--- src/rtl/i4004_pkg.sv ---
// i4004_pkg: shared types and constants for the i4004 bus master.
//   phase_e      - bus phase index A1..X3 (A1 = 0)
//   opcode constants for the RAM-relevant instruction subset
//   next_phase() - phase successor, X3 wraps to A1
//   bank_decode()- 2-bit bank number to one-hot CM-RAM select
package i4004_pkg;

  typedef enum logic [2:0] {
    PH_A1 = 3'd0,
    PH_A2 = 3'd1,
    PH_A3 = 3'd2,
    PH_M1 = 3'd3,
    PH_M2 = 3'd4,
    PH_X1 = 3'd5,
    PH_X2 = 3'd6,
    PH_X3 = 3'd7
  } phase_e;

  localparam logic [3:0] OPR_SRC  = 4'h2;
  localparam logic [3:0] OPR_IO   = 4'hE;
  localparam logic [7:0] OP_DCL   = 8'hFD;
  localparam logic [7:0] OP_HLT   = 8'hFF;
  localparam logic [3:0] BANK_RST = 4'b0001;

  function automatic phase_e next_phase(input phase_e p);
    case (p)
      PH_A1:   return PH_A2;
      PH_A2:   return PH_A3;
      PH_A3:   return PH_M1;
      PH_M1:   return PH_M2;
      PH_M2:   return PH_X1;
      PH_X1:   return PH_X2;
      PH_X2:   return PH_X3;
      default: return PH_A1;
    endcase
  endfunction

  function automatic logic [3:0] bank_decode(input logic [1:0] sel);
    logic [3:0] onehot;
    onehot      = '0;
    onehot[sel] = 1'b1;
    return onehot;
  endfunction

endpackage

--- src/rtl/i4004_phase_seq.sv ---
// i4004_phase_seq: cycle counter and one-hot phase sequencer.
//   sysclk, reset      - clock, asynchronous active-high reset
//   phase[7:0]         - registered one-hot phase, bit0 = A1
//   sync               - registered, high for all of X3
//   cur_phase          - phase of the current cycle
//   nxt_phase          - phase the next cycle will be in
//   last_cycle         - current cycle is the last one of its phase
module i4004_phase_seq
  import i4004_pkg::*;
#(
  parameter int unsigned PHASE_CYCLES = 4
) (
  input  logic       sysclk,
  input  logic       reset,
  output logic [7:0] phase,
  output logic       sync,
  output phase_e     cur_phase,
  output phase_e     nxt_phase,
  output logic       last_cycle
);

  localparam int unsigned    CW       = (PHASE_CYCLES > 2) ? $clog2(PHASE_CYCLES) : 1;
  localparam logic [CW-1:0] CNT_LAST = CW'(PHASE_CYCLES - 1);

  logic          run_q, run_d;
  logic [CW-1:0] cnt_q, cnt_d;
  phase_e        idx_q, idx_d;
  logic [7:0]    phase_q, phase_d;
  logic          sync_q, sync_d;

  // The first edge after reset only arms the sequencer, so that edge opens
  // a full-length A1 instead of shortening it by one cycle.
  always_comb begin
    run_d      = 1'b1;
    cnt_d      = cnt_q;
    idx_d      = idx_q;
    last_cycle = run_q && (cnt_q == CNT_LAST);
    if (run_q) begin
      if (last_cycle) begin
        cnt_d = '0;
        idx_d = next_phase(idx_q);
      end else begin
        cnt_d = cnt_q + CW'(1);
      end
    end
    phase_d        = '0;
    phase_d[idx_d] = 1'b1;
    sync_d         = (idx_d == PH_X3);
  end

  always_ff @(posedge sysclk or posedge reset) begin
    if (reset) begin
      run_q   <= 1'b0;
      cnt_q   <= '0;
      idx_q   <= PH_A1;
      phase_q <= 8'h01;
      sync_q  <= 1'b0;
    end else begin
      run_q   <= run_d;
      cnt_q   <= cnt_d;
      idx_q   <= idx_d;
      phase_q <= phase_d;
      sync_q  <= sync_d;
    end
  end

  assign phase     = phase_q;
  assign sync      = sync_q;
  assign cur_phase = idx_q;
  assign nxt_phase = idx_d;

endmodule

--- src/rtl/i4004_bus_master.sv ---
// i4004_bus_master: CPU-side master of the MCS-4 multiplexed 4-bit bus.
// Steps the 8-phase instruction cycle, fetches OPR/OPA, drives PC nibbles,
// issues CM-ROM/CM-RAM and executes SRC, DCL and I/O write/read.
//   sysclk, reset        - clock, asynchronous active-high reset
//   data_in / data_out   - bus read value / bus drive value, data_oe = drive
//   phase, sync          - one-hot phase (bit0 = A1), sync high in X3
//   cm_rom, cm_ram[3:0]  - command strobes
//   pc[11:0]             - current fetch address
//   acc_in, src_addr     - accumulator and SRC address sources
//   rd_data, rd_valid    - I/O read capture and its one-cycle strobe
//   halted               - sticky halt flag
// Optional: define I4004_HALT_EN to make 8'hFF halt the PC; otherwise it is
// a NOP and halted is tied low.
module i4004_bus_master
  import i4004_pkg::*;
#(
  parameter int unsigned PHASE_CYCLES = 4
) (
  input  logic        sysclk,
  input  logic        reset,
  input  logic [3:0]  data_in,
  output logic [3:0]  data_out,
  output logic        data_oe,
  output logic [7:0]  phase,
  output logic        sync,
  output logic        cm_rom,
  output logic [3:0]  cm_ram,
  output logic [11:0] pc,
  input  logic [3:0]  acc_in,
  input  logic [7:0]  src_addr,
  output logic [3:0]  rd_data,
  output logic        rd_valid,
  output logic        halted
);

  phase_e cur_ph;
  phase_e nxt_ph;
  logic   last_cycle;
  logic   halt_active;

  i4004_phase_seq #(
    .PHASE_CYCLES (PHASE_CYCLES)
  ) u_phase_seq (
    .sysclk     (sysclk),
    .reset      (reset),
    .phase      (phase),
    .sync       (sync),
    .cur_phase  (cur_ph),
    .nxt_phase  (nxt_ph),
    .last_cycle (last_cycle)
  );

  logic [11:0] pc_q,       pc_d;
  logic [3:0]  opr_q,      opr_d;
  logic [3:0]  opa_q,      opa_d;
  logic [3:0]  bank_sel_q, bank_sel_d;
  logic [3:0]  rd_data_q,  rd_data_d;
  logic        rd_valid_q, rd_valid_d;
  logic [3:0]  data_out_q, data_out_d;
  logic        data_oe_q,  data_oe_d;
  logic        cm_rom_q,   cm_rom_d;
  logic [3:0]  cm_ram_q,   cm_ram_d;

  // Execute-phase decode on the held instruction.
  logic q_io_rd, q_dcl;
  assign q_io_rd = (opr_q == OPR_IO) && opa_q[3];
  assign q_dcl   = ({opr_q, opa_q} == OP_DCL);

  // Decode on next-cycle values: OPR/OPA are captured on the same edge that
  // enters M2/X1, and the bus outputs for that edge must already see them.
  logic d_src, d_io_wr, d_io_rd;
  assign d_src   = (opr_d == OPR_SRC) && opa_d[0];
  assign d_io_wr = (opr_d == OPR_IO) && !opa_d[3];
  assign d_io_rd = (opr_d == OPR_IO) && opa_d[3];

`ifdef I4004_HALT_EN
  logic halted_q, halted_d;

  always_comb begin
    halted_d = halted_q;
    if (last_cycle && (cur_ph == PH_X1) && ({opr_q, opa_q} == OP_HLT)) begin
      halted_d = 1'b1;
    end
  end

  always_ff @(posedge sysclk or posedge reset) begin
    if (reset) begin
      halted_q <= 1'b0;
    end else begin
      halted_q <= halted_d;
    end
  end

  assign halt_active = halted_q;
`else
  assign halt_active = 1'b0;
`endif

  assign halted = halt_active;

  // Architectural state updates at the closing edge of each phase.
  always_comb begin
    pc_d       = pc_q;
    opr_d      = opr_q;
    opa_d      = opa_q;
    bank_sel_d = bank_sel_q;
    rd_data_d  = rd_data_q;
    rd_valid_d = 1'b0;
    if (last_cycle) begin
      case (cur_ph)
        PH_M1: opr_d = data_in;
        PH_M2: begin
          opa_d = data_in;
          if (!halt_active) begin
            pc_d = pc_q + 12'd1;
          end
        end
        PH_X2: begin
          if (q_io_rd) begin
            rd_data_d  = data_in;
            rd_valid_d = 1'b1;
          end
        end
        PH_X3: begin
          if (q_dcl) begin
            bank_sel_d = bank_decode(acc_in[1:0]);
          end
        end
        default: ;
      endcase
    end
  end

  // Bus outputs registered from the phase being entered, so every strobe
  // starts on the first cycle of its phase and drops on the first cycle after.
  always_comb begin
    data_out_d = '0;
    data_oe_d  = 1'b0;
    cm_rom_d   = 1'b0;
    cm_ram_d   = '0;
    case (nxt_ph)
      PH_A1: begin
        data_oe_d  = 1'b1;
        data_out_d = pc_d[3:0];
      end
      PH_A2: begin
        data_oe_d  = 1'b1;
        data_out_d = pc_d[7:4];
      end
      PH_A3: begin
        data_oe_d  = 1'b1;
        data_out_d = pc_d[11:8];
        cm_rom_d   = 1'b1;
        cm_ram_d   = bank_sel_d;
      end
      PH_M1: ;
      PH_M2: begin
        if (opr_d == OPR_IO) begin
          cm_ram_d = bank_sel_d;
        end
      end
      PH_X1: begin
        data_oe_d  = 1'b1;
        data_out_d = opa_d;
      end
      PH_X2: begin
        data_oe_d = 1'b1;
        if (d_src) begin
          data_out_d = src_addr[7:4];
          cm_rom_d   = 1'b1;
          cm_ram_d   = bank_sel_d;
        end else if (d_io_wr) begin
          data_out_d = acc_in;
        end else if (d_io_rd) begin
          data_oe_d = 1'b0;
        end
      end
      default: begin
        data_oe_d = 1'b1;
        if (d_src) begin
          data_out_d = src_addr[3:0];
        end
      end
    endcase
  end

  always_ff @(posedge sysclk or posedge reset) begin
    if (reset) begin
      pc_q       <= '0;
      opr_q      <= '0;
      opa_q      <= '0;
      bank_sel_q <= BANK_RST;
      rd_data_q  <= '0;
      rd_valid_q <= 1'b0;
      data_out_q <= '0;
      data_oe_q  <= 1'b0;
      cm_rom_q   <= 1'b0;
      cm_ram_q   <= '0;
    end else begin
      pc_q       <= pc_d;
      opr_q      <= opr_d;
      opa_q      <= opa_d;
      bank_sel_q <= bank_sel_d;
      rd_data_q  <= rd_data_d;
      rd_valid_q <= rd_valid_d;
      data_out_q <= data_out_d;
      data_oe_q  <= data_oe_d;
      cm_rom_q   <= cm_rom_d;
      cm_ram_q   <= cm_ram_d;
    end
  end

  assign pc       = pc_q;
  assign rd_data  = rd_data_q;
  assign rd_valid = rd_valid_q;
  assign data_out = data_out_q;
  assign data_oe  = data_oe_q;
  assign cm_rom   = cm_rom_q;
  assign cm_ram   = cm_ram_q;

endmodule

--- config.mk ---
export PLATFORM = ihp-sg13g2
export DESIGN_NAME = i4004_bus_master
export DESIGN_NICKNAME = d
export VERILOG_FILES = /design/src/rtl/i4004_pkg.sv /design/src/rtl/i4004_phase_seq.sv /design/src/rtl/i4004_bus_master.sv
export SDC_FILE = /design/constraint.sdc
export NUM_CORES = 1
export LEC_CHECK = 0
export BUFFER_PORTS_ARGS = -buffer_cell sg13g2_buf_2
export CELL_PAD_IN_SITES_DETAIL_PLACEMENT = 1
export CELL_PAD_IN_SITES_GLOBAL_PLACEMENT = 2
export CORE_AREA = 18 18 130 133
export DETAILED_ROUTE_END_ITERATION = 7
export DIE_AREA = 0 0 148 151
export PLACE_DENSITY = 0.87
export SLEW_MARGIN = 20
export SYNTH_ARGS = -nofsm -noshare
export SYNTH_HDL_FRONTEND = slang
export SYNTH_SLANG_ARGS = --single-unit
--- constraint.sdc ---
create_clock -name sysclk -period 2.5 [get_ports sysclk]
set_clock_uncertainty 0.2 [all_clocks]
set_input_delay 0.5 -clock sysclk [delete_from_list [all_inputs] [get_ports sysclk]]
set_output_delay 0.5 -clock sysclk [all_outputs]
set_load 0.05 [all_outputs]
--- ihp-sg13g2_excerpts/config.mk ---
# Some lines of ihp-sg13g2/config.mk
# The design's config.mk overrides what is set with ?=.
export DONT_USE_CELLS += \
sg13g2_lgcp_1 \
sg13g2_sighold \
sg13g2_slgcp_1 \
sg13g2_dfrbp_2
export IO_PLACER_V ?= Metal2
export IO_PLACER_H ?= Metal3
export MIN_ROUTING_LAYER    ?= Metal2
export MAX_ROUTING_LAYER    ?= Metal5
--- ihp-sg13g2_excerpts/tech.lef ---
# Some lines of ihp-sg13g2/lef/sg13g2_tech.lef
LAYER Metal2
  TYPE ROUTING ;
  DIRECTION VERTICAL ;
  PITCH 0.48 ;
  WIDTH 0.20 ;
END Metal2
LAYER Metal3
  TYPE ROUTING ;
  DIRECTION HORIZONTAL ;
  PITCH 0.42 ;
  WIDTH 0.20 ;
END Metal3
LAYER Metal4
  TYPE ROUTING ;
  DIRECTION VERTICAL ;
  PITCH 0.48 ;
  WIDTH 0.20 ;
END Metal4
LAYER Metal5
  TYPE ROUTING ;
  DIRECTION HORIZONTAL ;
  PITCH 0.42 ;
  WIDTH 0.20 ;
END Metal5
# Some lines of ihp-sg13g2/lef/sg13g2_stdcell.lef
SITE CoreSite
  CLASS CORE ;
  SIZE 0.48 BY 3.78 ;
END CoreSite
--- ihp-sg13g2_excerpts/setRC.tcl ---
# Some lines of ihp-sg13g2/setRC.tcl
# Resistance in kohm and capacitance in pF, per um of wire. Final timing uses extracted values instead.
set_layer_rc -layer Metal2 -resistance 2.53519E-03 -capacitance 1.69121E-04
set_layer_rc -layer Metal3 -resistance 1.54329E-03 -capacitance 1.82832E-04
set_layer_rc -layer Metal4 -resistance 6.31424E-04 -capacitance 1.66454E-04
set_layer_rc -layer Metal5 -resistance 6.84051E-04 -capacitance 8.57431E-05
set_wire_rc -signal -resistance 2.07259E-03 -capacitance 1.73072E-04
set_wire_rc -clock -resistance 2.48603E-03 -capacitance 1.44812E-04
--- ihp-sg13g2_excerpts/cells.lib ---
/* Excerpt of the cell library that the flow read, with its values unchanged. Cells: for some kinds
   of gate, the type with the most total area after synthesis (run 1). It also covers part of the
   worst setup path after layout (run 1). Delay tables are given for some arcs of that path, cut to
   the rows and columns near its slews and loads. The other tables are samples, cut to their first
   index points. Other cells, attributes and tables are omitted. */
/* ihp-sg13g2/lib/sg13g2_stdcell_typ_1p20V_25C.lib */
library (sg13g2_stdcell_typ_1p20V_25C) {
  delay_model : table_lookup;
  capacitive_load_unit (1,pf);
  leakage_power_unit : "1pW";
  time_unit : "1ns";
  voltage_unit : "1V";
  nom_temperature : 25;
  nom_voltage : 1.2;
  operating_conditions (sg13g2_stdcell_typ_1p20V_25C) {
    process : 1;
    temperature : 25;
    voltage : 1.2;
  }
  lu_table_template (TIMING_DELAY_7x7ds1) {
    variable_1 : input_net_transition;
    variable_2 : total_output_net_capacitance;
  }
  power_lut_template (passive_POWER_7x1ds1) {
    variable_1 : input_transition_time;
  }
  cell (sg13g2_a21oi_1) {
    area : 9.072;
    cell_leakage_power : 114.477;
    pin (Y) {
      direction : "output";
      function : "!((A1*A2)+B1)";
      timing () {
        related_pin : "A1";
        timing_sense : negative_unate;
        timing_type : combinational;
        cell_fall (TIMING_DELAY_7x7ds1) {
          index_1 ("0.174, 0.3294, 0.6408");
          index_2 ("0.001, 0.0234");
          values ( \
            "0.0868663, 0.213236", \
            "0.112125, 0.271752", \
            "0.147382, 0.359059" \
          );
        }
      }
    }
    pin (A1) {
      direction : "input";
      capacitance : 0.00301392;
    }
    pin (A2) {
      direction : "input";
      capacitance : 0.00304949;
    }
    pin (B1) {
      direction : "input";
      capacitance : 0.00287829;
    }
  }
  cell (sg13g2_dfrbpq_1) {
    area : 48.9888;
    cell_leakage_power : 510.516;
    pin (Q) {
      direction : "output";
      function : "IQ";
      timing () {
        related_pin : "CLK";
        timing_sense : non_unate;
        timing_type : rising_edge;
        cell_rise (TIMING_DELAY_7x7ds1) {
          index_1 ("0.0186, 0.0966");
          index_2 ("0.0234, 0.039");
          values ( \
            "0.221556, 0.264872", \
            "0.259702, 0.303134" \
          );
        }
      }
    }
    pin (CLK) {
      direction : "input";
      capacitance : 0.00276968;
      internal_power () {
        rise_power (passive_POWER_7x1ds1) {
          index_1 ("0.0186, 0.0966, 0.174");
          values ( \
            "0.0110468, 0.0106605, 0.0106869" \
          );
        }
      }
    }
    pin (D) {
      direction : "input";
      capacitance : 0.00141962;
    }
    pin (RESET_B) {
      direction : "input";
      capacitance : 0.00508666;
    }
    ff (IQ,IQN) {
      clear : "RESET_B'";
      clocked_on : "CLK";
      next_state : "D";
    }
  }
  cell (sg13g2_mux2_1) {
    area : 18.144;
    cell_leakage_power : 246.339;
    pin (X) {
      direction : "output";
      function : "(!S*A0)+(S*A1)";
    }
    pin (A0) {
      direction : "input";
      capacitance : 0.00278055;
    }
    pin (A1) {
      direction : "input";
      capacitance : 0.00288461;
    }
    pin (S) {
      direction : "input";
      capacitance : 0.00505031;
    }
  }
  cell (sg13g2_nand4_1) {
    area : 10.8864;
    cell_leakage_power : 91.5718;
    pin (Y) {
      direction : "output";
      function : "!(A*B*C*D)";
    }
    pin (A) {
      direction : "input";
      capacitance : 0.00287103;
    }
    pin (B) {
      direction : "input";
      capacitance : 0.00301034;
    }
    pin (C) {
      direction : "input";
      capacitance : 0.00302907;
    }
    pin (D) {
      direction : "input";
      capacitance : 0.00299934;
    }
  }
  cell (sg13g2_nor3_1) {
    area : 9.072;
    pin (Y) {
      direction : "output";
      function : "!(A+B+C)";
      timing () {
        related_pin : "C";
        timing_sense : negative_unate;
        timing_type : combinational;
        cell_rise (TIMING_DELAY_7x7ds1) {
          index_1 ("0.174, 0.3294");
          index_2 ("0.0234, 0.039");
          values ( \
            "0.315647, 0.452484", \
            "0.375461, 0.516709" \
          );
        }
      }
    }
    pin (A) {
      direction : "input";
      capacitance : 0.00301098;
    }
    pin (B) {
      direction : "input";
      capacitance : 0.00302226;
    }
    pin (C) {
      direction : "input";
      capacitance : 0.00289876;
    }
  }
  cell (sg13g2_o21ai_1) {
    area : 9.072;
    pin (Y) {
      direction : "output";
      function : "!((A1+A2)*B1)";
      timing () {
        related_pin : "A1";
        timing_sense : negative_unate;
        timing_type : combinational;
        cell_rise (TIMING_DELAY_7x7ds1) {
          index_1 ("0.0966, 0.174");
          index_2 ("0.001, 0.0234");
          values ( \
            "0.0953483, 0.256032", \
            "0.113884, 0.283765" \
          );
        }
      }
    }
    pin (A1) {
      direction : "input";
      capacitance : 0.00337155;
    }
    pin (A2) {
      direction : "input";
      capacitance : 0.0033406;
    }
    pin (B1) {
      direction : "input";
      capacitance : 0.00320963;
    }
  }
  cell (sg13g2_xnor2_1) {
    area : 14.5152;
    cell_leakage_power : 194.767;
    pin (Y) {
      direction : "output";
      function : "!(A^B)";
    }
    pin (A) {
      direction : "input";
      capacitance : 0.00562179;
    }
    pin (B) {
      direction : "input";
      capacitance : 0.00508831;
    }
  }
}
Word level (Yosys, flattened, before mapping)
Cells that the tools add are included.
- mux-type cells: 33
- $lt $le $gt $ge: 4
- eq/ne operators: 19
- reductions and logical operators: 12
- $add $sub $neg: 2
- operators by type and width (kind ; count):
    $mux 4 ; 12
    $eq 3x3->1 const B ; 8
    $mux 12 ; 2
    $pmux 4 s6 ; 1
    $pmux 3 s7 ; 1
    $add 12x1->12 const B ; 1
    $eq 3x2->1 const B ; 4
    $pmux 4 s3 ; 1
    $mux 1 ; 9
    $eq 4x4->1 const B ; 2
    $eq 8x8->1 const B ; 1
    $logic_and 1x1->1 ; 7
    $eq 3x1->1 const B ; 2
    $logic_not 3->1 ; 2
    $mux 3 ; 2
    $eq 4x2->1 const B ; 1
    $lt 3x4->1 const B ; 1
    $pmux 1 s2 ; 2
    $demux 1 s3 ; 1
    $ge 3x1->1 const B ; 1
    $lt 2x3->1 const B ; 1
    $reduce_and 3->1 ; 1
    $add 2x1->2 const B ; 1
    $demux 1 s2 ; 1
    5 further kinds ; 5
- input port bits: 18
- logic and storage cells: 85
- output and inout bits: 37
- register bits after elaboration: 54

Depth between registers and ports, before layout
Gate-level depths: netlist (run 1).
- word-level depth: 9
- depth in mapped cells: 8
- mapped depth without buffers: 6

Hierarchy
From an unflattened synthesis (run 1), not the netlist that was laid out.
- cell total of the unflattened synthesis: 217
- area, all modules: 4406.9 µm²
- modules (own cells, without submodules) (module ; cells an instance ; seq. area each (µm²) ; area each (µm²) ; times used):
    i4004_bus_master ; 173 ; 1910.6 ; 3419.8 ; 1
    i4004_phase_seq ; 44 ; 685.8 ; 987.0 ; 1

Worst setup path after synthesis (run 1)
No wires, ideal clock.
- kind: register to register
- from: register pc_q[0], in the netlist pc[0]
- to: register data_out_q[3], in the netlist data_out[3]
- stages on the path, launching flop included: 6
- setup time: 0.135 ns
- required time: 2.165 ns
- period minus slack after synthesis: 1.522 ns
- arrival time: 1.187 ns
- path slack: 0.978 ns
- cells stage by stage: dfrbpq_1 nand4_1 nor3_1 a21oi_1 o21ai_1 nand4_1
- longest elaborated chain between the ends: 4
- RTL lines (what ; line ; RTL):
    from (decl) ; i4004_bus_master.sv:53 ; logic [11:0] pc_q, pc_d;
    from (signal assigned) ; i4004_bus_master.sv:200 ; pc_q <= pc_d;
    $add 12x1->12 ; i4004_bus_master.sv:115 ; pc_d = pc_q + 12'd1;
    $mux 12 ; i4004_bus_master.sv:110 ; case (cur_ph)
    $mux 12 ; i4004_bus_master.sv:109 ; if (last_cycle) begin
    $pmux 4 s6 ; i4004_bus_master.sv:141 ; case (nxt_ph)
    named net data_out_d[3] ; i4004_bus_master.sv:59 ; logic [3:0] data_out_q, data_out_d;
    to (signal assigned) ; i4004_bus_master.sv:206 ; data_out_q <= data_out_d;
    to (decl) ; i4004_bus_master.sv:59 ;
The timed path passes the listed nets, and every way through them passes these cells.
A chain may end at the register's enable or synchronous reset.

Worst setup path in the final report (run 1)
- from: register u_phase_seq.idx_q[2], in the netlist u_phase_seq.cur_phase[2]
- to: register data_out_q[1], in the netlist data_out[1]
- longest elaborated chain between the ends: 8
- elaborated cells on any way between the ends: 33
- RTL lines (what ; line ; RTL):
    from (decl) ; i4004_phase_seq.sv:27 ; phase_e idx_q, idx_d;
    from (signal assigned) ; i4004_phase_seq.sv:61 ; idx_q <= idx_d;
    branches (longest 7 deep; another with $pmux 3 s7) ; n/a ;
    $pmux 4 s6 * ; i4004_bus_master.sv:141 ;
    named net data_out_d[1] ; i4004_bus_master.sv:59 ;
Mark *: on every way through the listed nets, which the timed path passes.

Use of the excerpt's cells after synthesis (run 1)
- instances and area (library cell ; count ; area of all instances (µm²)):
    dfrbpq_1 ; 53 ; 2596.4
    mux2_1 ; 18 ; 326.6
    nand4_1 ; 24 ; 261.3
    xnor2_1 ; 11 ; 159.7
    a21oi_1 ; 12 ; 108.9
    nor3_1 ; 12 ; 108.9
    o21ai_1 ; 7 ; 63.5
    types not in the excerpt (27) ; 136 ; 1279.0
    total ; 273 ; 4904.2

Slew, load and delay along the final worst setup path (run 1)
Loads are pin plus wire capacitance. Wire resistance can move a delay away from a plain table lookup.
- kind: register to register
- clock arrival at the launching flip-flop: 0.2334 ns
- arcs (library cell ; arc ; edge in and out ; input wire delay (ns) ; input slew (ns) ; load (pF) ; arc delay (ns)):
    dfrbpq_1 ; CLK to Q ; rise to rise ; 0.0000 ; 0.0519 ; 0.0378 ; 0.2773
    buf_1 ; A to X ; rise to rise ; 0.0004 ; 0.1586 ; 0.0257 ; 0.1729
    nand4_1 ; A to Y ; rise to fall ; 0.0002 ; 0.1116 ; 0.0154 ; 0.2087
    nor3_1 ; C to Y ; fall to rise ; 0.0002 ; 0.2070 ; 0.0302 ; 0.3881
    a21oi_1 ; A1 to Y ; rise to fall ; 0.0006 ; 0.4064 ; 0.0093 ; 0.1847
    o21ai_1 ; A1 to Y ; fall to rise ; 0.0001 ; 0.1319 ; 0.0085 ; 0.1586
    nand4_1 ; B to Y ; rise to fall ; 0.0001 ; 0.1222 ; 0.0070 ; 0.1540
- arrival time: 1.7795 ns
- required time: 2.3833 ns
- path slack: 0.6038 ns

==> results of run 1 <==
==> worst max path at each step <==
stage | startpoint | to | slack (ps) | cells past startpoint
after floorplan | reset | bank_sel_q[0] | 660 | 1
after global placement | u_phase_seq.cur_phase[2] | data_out[1] | 670 | 6
final | u_phase_seq.cur_phase[2] | data_out[1] | 600 | 6
after detailed placement | u_phase_seq.cur_phase[2] | data_out[1] | 650 | 6
after global routing | u_phase_seq.cur_phase[2] | data_out[1] | 400 | 6
after CTS | u_phase_seq.cur_phase[2] | data_out[1] | 620 | 6
==> cell families (layout without fill, tap and decap cells) <==
family	count (synthesis)	after routing	synth area share, %
other	2	2	0.296
XOR/XNOR	14	14	4.14
AND/OR/NAND/NOR	129	129	25.3
flip-flops	53	53	52.9
AO/OA/AOI/OAI	29	29	6.14
multiplexers	18	18	6.66
buffers and inverters	28	101	4.48
==> per-layer routing <==
layer,up-vias,GRT usage (%)
Metal5,-,0
Metal4,0,0
Metal3,41,10.3
Metal2,1059,17.2
Metal1,1170,-
==> stage by stage <==
| step | instance area, µm² | utilization [%] |
|---|---|---|
| floorplan | 4900 | - |
| global placement | 5410 | 42.8 |
| detailed placement | 5410 | 42.8 |
| CTS | 5560 | 44.0 |
| global route | 5560 | 44.0 |
| finish | 5560 | 44.0 |
==> cell usage in the layout (no fill, tap or decap), types with 4 or more instances in the layout <==
cell type	Yosys	layout
a21oi_1	12	12
a221oi_1	5	5
a22oi_1	4	4
and3_1	4	4
buf_1	11	24
buf_2	3	54
buf_4	2	9
dfrbpq_1	53	53
inv_1	11	14
mux2_1	18	18
nand2_1	18	18
nand3_1	26	26
nand4_1	24	24
nor2_1	12	12
nor2b_1	5	5
nor3_1	12	12
nor4_1	5	5
o21ai_1	7	7
or2_1	8	8
xnor2_1	11	11
==> power groups by stage <==
stage                     Combinational [µW]  Clock, µW  Sequential (µW)
final                                    851        309             1550
after global routing                     927        346             1560
after CTS                                854        318             1540
after detailed placement                 851          0             1560
after global placement                   837          0             1550
after floorplan                          472          0             1680
==> state kept, by name, summed over array words and instances, names as in the netlist <==
register,cells
pc,12
u_phase_seq.phase,8
bank_sel_q,4
cm_ram,4
data_out,4
opa_q,4
opr_q,4
rd_data,4
u_phase_seq.cur_phase,3
u_phase_seq.cnt_q,2
cm_rom,1
data_oe,1
rd_valid,1
u_phase_seq.run_q,1
==> cell type report <==
class                           instances  area, µm²
Multi-Input combinational cell        190       2070
Tie cell                                2       14.5
Timing Repair Buffer                   78        664
Clock inverter                          3       16.3
Fill cell                             869       7070
Clock buffer                            9        131
Sequential cell                        53       2600
Inverter                               11       59.9
==> reports/results.tsv, run 1 <==
stage	metric	value	unit
outcome	status	finished clean	
detailed_routing	drc	0	
timing	hold_ws	122	ps
logic_synthesis	syn-mean-instance-area	18.0	µm²
logic_synthesis	synth_top_area_cell	dfrbpq_1	
timing	setup_viol	0	
setup_path	crit_path_top_delay_cell	nor3_1	
logic_synthesis	synth-main-ff-cell	dfrbpq_1	
detailed_routing	dr_wl_metal4	205	µm
power	power_density	487	mW/mm²
min_path	hp-start	rd_data[2]	
floorplan	fp.coreArea	0.0126	mm²
setup_path	critPathMaxFanout	8	
power	seqPwrFrac	57.1	%
clock_tree	clock_latency	230	ps
power	internal-power	1830	µW
setup_path	r2r_setup_slack	600	ps
logic_synthesis	ys_warn_count	1	
power	clkPwrFrac	11.4	%
setup_path	critPathArrivalTime	1780	ps
floorplan	die_area	0.0223	mm²
detailed_routing	routed-wl-metal3	4690	µm
clock_tree	cts_setup_buffers	0	
final_layout	nNetsFinal	363	
floorplan	placementRows	30	
detailed_routing	drt-total-wl	10400	µm
logic_synthesis	netlist_area	0.00490	mm²
timing	fin_ws	604	ps
clock_tree	cts_sinks	53	
min_path	worstHoldPathType	reg2reg	
flow_run	max-cap-violations	0	
final_layout	area_growth	13.3	%
power	p_leak	0.438	µW
setup_path	cp.required	2380	ps
power	ir_worst_vdd	3.48	mV
global_route	antenna_found_initial	0	
place	dp.cells	334	
global_route	grt_max_degree	9	
detailed_routing	vias_per_cell	6.56	
setup_path	cpMostUsedCell	nand4_1	
clock_tree	cts-hold-fix-buffers	0	
timing	setup_tns	0	ps
timing	fmaxAchievable	0.527	GHz
floorplan	fp.dieH	151	µm
final_layout	diodes	0	
logic_synthesis	ys_seq_area_share	52.9	%
power	power.share.switching	32.3	%
final_layout	drive_gt1_share	19.1	%
power	p_switching	873	µW
min_path	holdPathStages	1	
place	dp_hpwl	8390	µm
global_route	grt_pass1_wl	16400	µm
logic_synthesis	syn_nets	291	
logic_synthesis	synth.most_common_cell	dfrbpq_1	
floorplan	start_util	38.8	%
floorplan	die_w	148	µm
timing	rsz0062_at_grt	false	
setup_path	cp_slowest_stage_delay	390	ps
logic_synthesis	syn_inst	273	
setup_path	r2r_end	data_out[1]	
place	portBuffers	53	
logic_synthesis	synth_top_area_share	52.9	%
power	fin_total_pwr	2710	µW
floorplan	ios	55	
clock_tree	cts_tree	built	
clock_tree	cts_root_buf	buf_4	
timing	tightest_slew	406	ps
timing	slew_headroom	83.8	%
clock_tree	cts_made_buffers	9	
logic_synthesis	synth_seq_cells	53	
min_path	worstHoldEndpoint	rd_data[2]	
floorplan	n_tap_cell	0	
detailed_routing	drtAntennaViolNets	0	
setup_path	cp-end-kind	register	
timing	finalMaxSlewViolations	0	
global_route	grt_pass1_vias	2422	
final_layout	final_cells	346	
setup_path	cp_cell_sequence	buf_1 > nand4_1 > nor3_1 > a21oi_1 > o21ai_1 > nand4_1	
setup_path	critical-path-top-delay-family	simple AND/OR/NAND/NOR gates	
setup_path	rr_startpoint	u_phase_seq.cur_phase[2]	
detailed_routing	wl_per_cell	30.2	µm
logic_synthesis	synth_cell_types	34	
detailed_routing	num_vias	2270	
global_route	track_usage	6.64	%
clock_tree	cts.repair.resized	0	
clock_tree	max-clock-path-buffers	2	
detailed_routing	drt_iter0_drc	127	
power	power_frac_comb	31.5	%
setup_path	r2r_cells	6	
global_route	grt-ovfl-total	0	
place	place_ws	646	ps
timing	post-route-min-period	1900	ps
logic_synthesis	synthTopCellsByArea	dfrbpq_1, mux2_1, nand4_1	
timing	drv_fanout	0	
clock_tree	cts_htree_levels	3	
setup_path	start_kind	register	
place	gp_congestion	0.504	
detailed_routing	firstDrtPassIters	4	
logic_synthesis	synth_commonest_cells	dfrbpq_1, nand3_1, nand4_1	
timing	final-hold-violation-count	0	
timing	fin_crit_sh	75.8	%
setup_path	critPathKind	reg2reg	
setup_path	cp_num_buf_inv	1	
clock_tree	cts.reportedPaths.clkPinSlew	50	ps
detailed_routing	top_layer	Metal4	
detailed_routing	wl_metal2	5540	µm
(Power assumes the default switching activity.)
==> run 2, diff against run 1 <==
--- a/config.mk
+++ b/config.mk
@@ -8,10 +8,10 @@
 export BUFFER_PORTS_ARGS = -buffer_cell sg13g2_buf_2
 export CELL_PAD_IN_SITES_DETAIL_PLACEMENT = 1
 export CELL_PAD_IN_SITES_GLOBAL_PLACEMENT = 2
-export CORE_AREA = 18 18 130 133
+export CORE_AREA = 18 18 140 143
 export DETAILED_ROUTE_END_ITERATION = 7
-export DIE_AREA = 0 0 148 151
-export PLACE_DENSITY = 0.87
+export DIE_AREA = 0 0 158 161
+export PLACE_DENSITY = 0.78
 export SLEW_MARGIN = 20
 export SYNTH_ARGS = -nofsm -noshare
 export SYNTH_HDL_FRONTEND = slang
==> constraint.sdc (replaced) <==
create_clock -name sysclk -period 1.55 [get_ports sysclk]
set_clock_uncertainty 0.2 [all_clocks]
set_input_delay 0.31 -clock sysclk [delete_from_list [all_inputs] [get_ports sysclk]]
set_output_delay 0.31 -clock sysclk [all_outputs]
set_load 0.05 [all_outputs]
==> run 2 against run 1 <==
Net effect: critical path depth increased by 1; combinational power increased by 90%; design area increased by 8.4%; via count increased by 7.4%; worst hold slack got worse by 38 ps; maximum frequency increased by 27%; sequential share of layout area decreased by 3.4 points; global-route usage decreased by 0.55 points; register-to-register slack got worse by 540 ps; core utilization decreased by 3.0 points; cell count increased by 14%; non-clock buffer count increased by 47; critical path type unchanged.
==> reports/results.tsv, run 2 (same netlist as run 1, synthesis figures left out) <==
stage	metric	value	unit
timing	setup_viol	0	
detailed_routing	vias_per_cell	6.21	
flow_run	max-cap-violations	0	
final_layout	drive_gt1_share	25.2	%
min_path	hp-start	acc_in[2]	
final_layout	nNetsFinal	410	
clock_tree	max-clock-path-buffers	2	
detailed_routing	num_vias	2439	
timing	drv_fanout	0	
detailed_routing	dr_wl_metal4	296	µm
global_route	grt_pass1_wl	17200	µm
setup_path	cp.required	1480	ps
setup_path	r2r_cells	7	
clock_tree	cts-hold-fix-buffers	0	
setup_path	r2r_end	cm_ram[3]	
timing	fin_crit_sh	96.2	%
setup_path	rr_startpoint	u_phase_seq.cur_phase[1]	
floorplan	ios	55	
detailed_routing	routed-wl-metal3	4990	µm
detailed_routing	wl_per_cell	29.6	µm
detailed_routing	drt_iter0_drc	164	
power	fin_total_pwr	4600	µW
place	dp_hpwl	9030	µm
floorplan	fp.coreArea	0.0147	mm²
floorplan	die_w	158	µm
clock_tree	cts_htree_levels	3	
setup_path	cp-end-kind	register	
global_route	grt_pass1_vias	2533	
timing	fmaxAchievable	0.671	GHz
detailed_routing	drc	0	
place	portBuffers	53	
global_route	antenna_found_initial	0	
place	gp_congestion	0.466	
timing	setup_tns	0	ps
final_layout	mostFrequentLayoutCell	buf_2	
floorplan	placementRows	32	
detailed_routing	firstDrtPassIters	4	
clock_tree	cts_made_buffers	9	
final_layout	largest_register_ffs	12	
detailed_routing	drt-total-wl	11600	µm
setup_path	r2r_setup_slack	60	ps
detailed_routing	drtAntennaViolNets	0	
clock_tree	cts_tree	built	
final_layout	area_growth	22.8	%
clock_tree	cts_sinks	53	
setup_path	critPathMaxFanout	6	
floorplan	n_tap_cell	0	
timing	post-route-min-period	1490	ps
power	p_leak	0.532	µW
global_route	grt_max_degree	9	
power	ir_worst_vdd	7.00	mV
floorplan	start_util	33.4	%
final_layout	fin_util	41.0	%
clock_tree	cts.reportedPaths.clkPinSlew	50	ps
timing	finalMaxSlewViolations	0	
global_route	track_usage	6.09	%
min_path	worstHoldEndpoint	data_out[2]	
clock_tree	cts_root_buf	buf_4	
min_path	holdPathStages	3	
power	power_density	764	mW/mm²
min_path	worstHoldPathType	in2reg	
timing	slew_headroom	89.9	%
clock_tree	clock_latency	250	ps
setup_path	crit_start	u_phase_seq.cur_phase[1]	
setup_path	start_kind	register	
global_route	grt-ovfl-total	0	
setup_path	critPathKind	reg2reg	
final_layout	layout_common_cells	buf_2, buf_1, dfrbpq_1	
floorplan	die_area	0.0254	mm²
outcome	status	finished clean	
timing	tightest_slew	254	ps
timing	final-hold-violation-count	0	
detailed_routing	wl_metal2	6320	µm
setup_path	critPathArrivalTime	1420	ps
final_layout	diodes	0	
floorplan	fp.dieH	161	µm
[run 2: cell count changes in the layout (fill, tap and decap cells not counted), sizes merged]
cell and delta:
buf +47
[run 2: what timing repair did]
item,in CTS,in global routing
endpoints found under the setup margin,3,9
pin swaps,1,12
setup buffers,2,18
resized for setup,2,20
[run 2: final cells by class]
type,count,area (µm²)
flip-flops and latches,53,2610
clock inverters,3,16.3
clock buffers,9,131
inverters,11,63.5
fillers,1044,8670
multi-input cells,190,2130
repair buffers,125,1060
tie cells,2,14.5
[run 2: through the flow]
step	cells	worst slack (ps)	area (µm²)	hold WS, ps
global route	393	-6.14	6020	63.5
floorplan	273	28.1	4910	72.1
detailed placement	361	-24.8	5640	98.7
CTS	375	5.43	5800	75.5
global placement	361	-10.8	5640	87.0
finish	393	59.6	6020	83.5
[run 2: worst max-delay path by stage]
stage	endpoint	slack [ps]
after floorplan	data_out[3]	30
after global placement	data_out[1]	-10
after detailed placement	data_out[1]	-20
after CTS	cm_ram[3]	5
after global routing	data_out[1]	-6
final	cm_ram[3]	60
[run 2: power by group]
group / total [µW] / internal (µW) / switching [µW]
clock network: 514 / 220 / 294
registers: 2470 / 2320 / 152
logic: 1620 / 577 / 1040
[run 2: worst max-delay path: stages, from the launching register on]
cell      delay (ps)
dfrbpq_2         220
buf_2            120
nand2_2           80
nor3_2           160
buf_1            120
mux2_1           160
o21ai_1          150
and3_1           150
[run 2: routing by layer]
metal	GRT usage (%)	part of all wire (%)	vias to the layer above
Metal5	0	0.10	-
Metal4	0	2.5	2
Metal3	9.48	43	54
Metal2	15.4	54	1120
Metal1	-	-	1263
==> run 3, diff against run 2 <==
--- a/config.mk
+++ b/config.mk
@@ -11,6 +11,7 @@
 export CORE_AREA = 18 18 140 143
 export DETAILED_ROUTE_END_ITERATION = 7
 export DIE_AREA = 0 0 158 161
+export HOLD_SLACK_MARGIN = 0.12
 export PLACE_DENSITY = 0.78
 export SLEW_MARGIN = 20
 export SYNTH_ARGS = -nofsm -noshare
==> run 3 against run 2 <==
Net effect: non-clock buffer count rose by 6; global-route usage barely moved; core utilization rose by 0.68 points; sequential cell count did not move; design area rose by 1.7%; critical endpoint unchanged; largest cell class unchanged; highest routed layer unchanged.
==> reports/results.tsv, run 3 (same netlist as run 1, synthesis figures left out) <==
stage	metric	value	unit
timing	fmaxAchievable	0.670	GHz
place	placed_cell_area	0.00564	mm²
power	p_leak	0.529	µW
clock_tree	cts_made_buffers	9	
global_route	grt_pass1_vias	2558	
floorplan	fp.coreArea	0.0147	mm²
clock_tree	cts_sinks	53	
floorplan	die_area	0.0254	mm²
detailed_routing	num_vias	2456	
setup_path	r2r_end	cm_ram[3]	
timing	slew_headroom	89.8	%
setup_path	cp-end-kind	register	
clock_tree	clock_latency	240	ps
global_route	antenna_found_initial	0	
detailed_routing	firstDrtPassIters	4	
min_path	worstHoldPathType	reg2reg	
detailed_routing	wl_per_cell	29.2	µm
setup_path	critPathKind	reg2reg	
place	dp_hpwl	9030	µm
timing	setup_viol	0	
timing	fin_crit_sh	96.3	%
setup_path	critPathArrivalTime	1420	ps
setup_path	cp.required	1480	ps
floorplan	start_util	33.4	%
clock_tree	cts.reportedPaths.clkPinSlew	50	ps
setup_path	start_kind	register	
detailed_routing	drc	0	
timing	final-hold-violation-count	0	
final_layout	nNetsFinal	416	
detailed_routing	drtAntennaViolNets	0	
global_route	grt-ovfl-total	0	
power	power_density	753	mW/mm²
setup_path	crit_end	cm_ram[3]	
final_layout	layout_common_cells	buf_2, buf_1, dfrbpq_1	
place	gp_congestion	0.466	
global_route	grt_pass1_wl	17300	µm
clock_tree	max-clock-path-buffers	2	
flow_run	max-cap-violations	0	
setup_path	crit_start	u_phase_seq.cur_phase[1]	
final_layout	area_growth	24.8	%
detailed_routing	drt-total-wl	11700	µm
detailed_routing	drt_iter0_drc	164	
setup_path	cp_slowest_stage_delay	220	ps
place	dp.cells	361	
floorplan	fp.dieH	161	µm
timing	setup_tns	0	ps
final_layout	drive_gt1_share	25.1	%
setup_path	critPathMaxFanout	6	
outcome	status	finished clean	
final_layout	diodes	0	
setup_path	rr_startpoint	u_phase_seq.cur_phase[1]	
timing	drv_fanout	0	
timing	post-route-min-period	1490	ps
final_layout	largest_register_ffs	12	
final_layout	final_cells	399	
setup_path	crit_path_top_delay_cell	dfrbpq_2	
floorplan	n_tap_cell	0	
power	ir_worst_vdd	7.05	mV
final_layout	mostFrequentLayoutCell	buf_2	
timing	tightest_slew	256	ps
setup_path	r2r_setup_slack	60	ps
setup_path	critical-path-top-delay-family	simple AND/OR/NAND/NOR gates	
setup_path	crit_cells	7	
clock_tree	cts_htree_levels	3	
global_route	grt_max_degree	9	
setup_path	r2r_cells	7	
floorplan	die_w	158	µm
floorplan	ios	55	
setup_path	cp_num_buf_inv	2	
clock_tree	cts_tree	built	
setup_path	cp_cell_sequence	buf_2 > nand2_2 > nor3_2 > buf_1 > mux2_1 > o21ai_1 > and3_1	
clock_tree	cts_root_buf	buf_4	
floorplan	placementRows	32	
timing	hold_ws	112	ps
detailed_routing	vias_per_cell	6.16	
place	portBuffers	53	
global_route	track_usage	6.12	%
final_layout	stdcell_area	0.00612	mm²
timing	finalMaxSlewViolations	0	
[run 3: changes by cell type in the layout (fill, tap and decap cells not counted), sizes merged]
cell / delta
dlygate4sd3: +6
[run 3: report_power, final]
| part | switching (µW) | internal (µW) |
|---|---|---|
| clock | 294 | 220 |
| combinational | 1040 | 585 |
| sequential | 153 | 2320 |
| total | 1480 | 3120 |
[run 3: area by class of cell]
cell class,instances,area (µm²)
Inverter,11,63.5
Fill cell,1037,8570
Tie cell,2,14.5
Timing Repair Buffer,131,1160
Sequential cell,53,2610
Clock buffer,9,131
Multi-Input combinational cell,190,2130
Clock inverter,3,16.3
[run 3: timing repair]
| item | in CTS | in global routing |
|---|---|---|
| setup buffers | 2 | 18 |
| hold endpoints to repair | 10 | 0 |
| resized for setup | 2 | 21 |
| hold buffers | 6 | 0 |
| pin swaps | 1 | 12 |
| endpoints found under the setup margin | 3 | 9 |
[run 3: worst min path at each step]
stage                           start                   end  slack, ps  cells after the start
finish              u_phase_seq.run_q  u_phase_seq.cnt_q[0]        110                      1
detailed placement             pc[11]                pc[11]        100                      1
global placement               pc[11]                pc[11]         90                      1
floorplan                    opr_q[0]              rd_valid         70                      1
CTS                            pc[10]                pc[10]        130                      1
global route                acc_in[1]         bank_sel_q[1]        130                      3
[run 3: routing by layer]
layer	wire length (µm)	track usage, %	vias to the layer above
Metal1	-	-	1275
Metal5	12	0	-
Metal3	5010	9.51	57
Metal2	6290	15.5	1122
Metal4	349	0	2
[run 3: through the flow]
step                      setup slack, ps  util (%)  total power (µW)
after floorplan                      28.1         -              3480
final                                58.0      41.7              4610
after detailed placement            -24.8      38.4              4030
after global routing                -6.14      41.7              4840
after global placement              -10.8      38.4              4000
after CTS                            5.43      40.2              4560
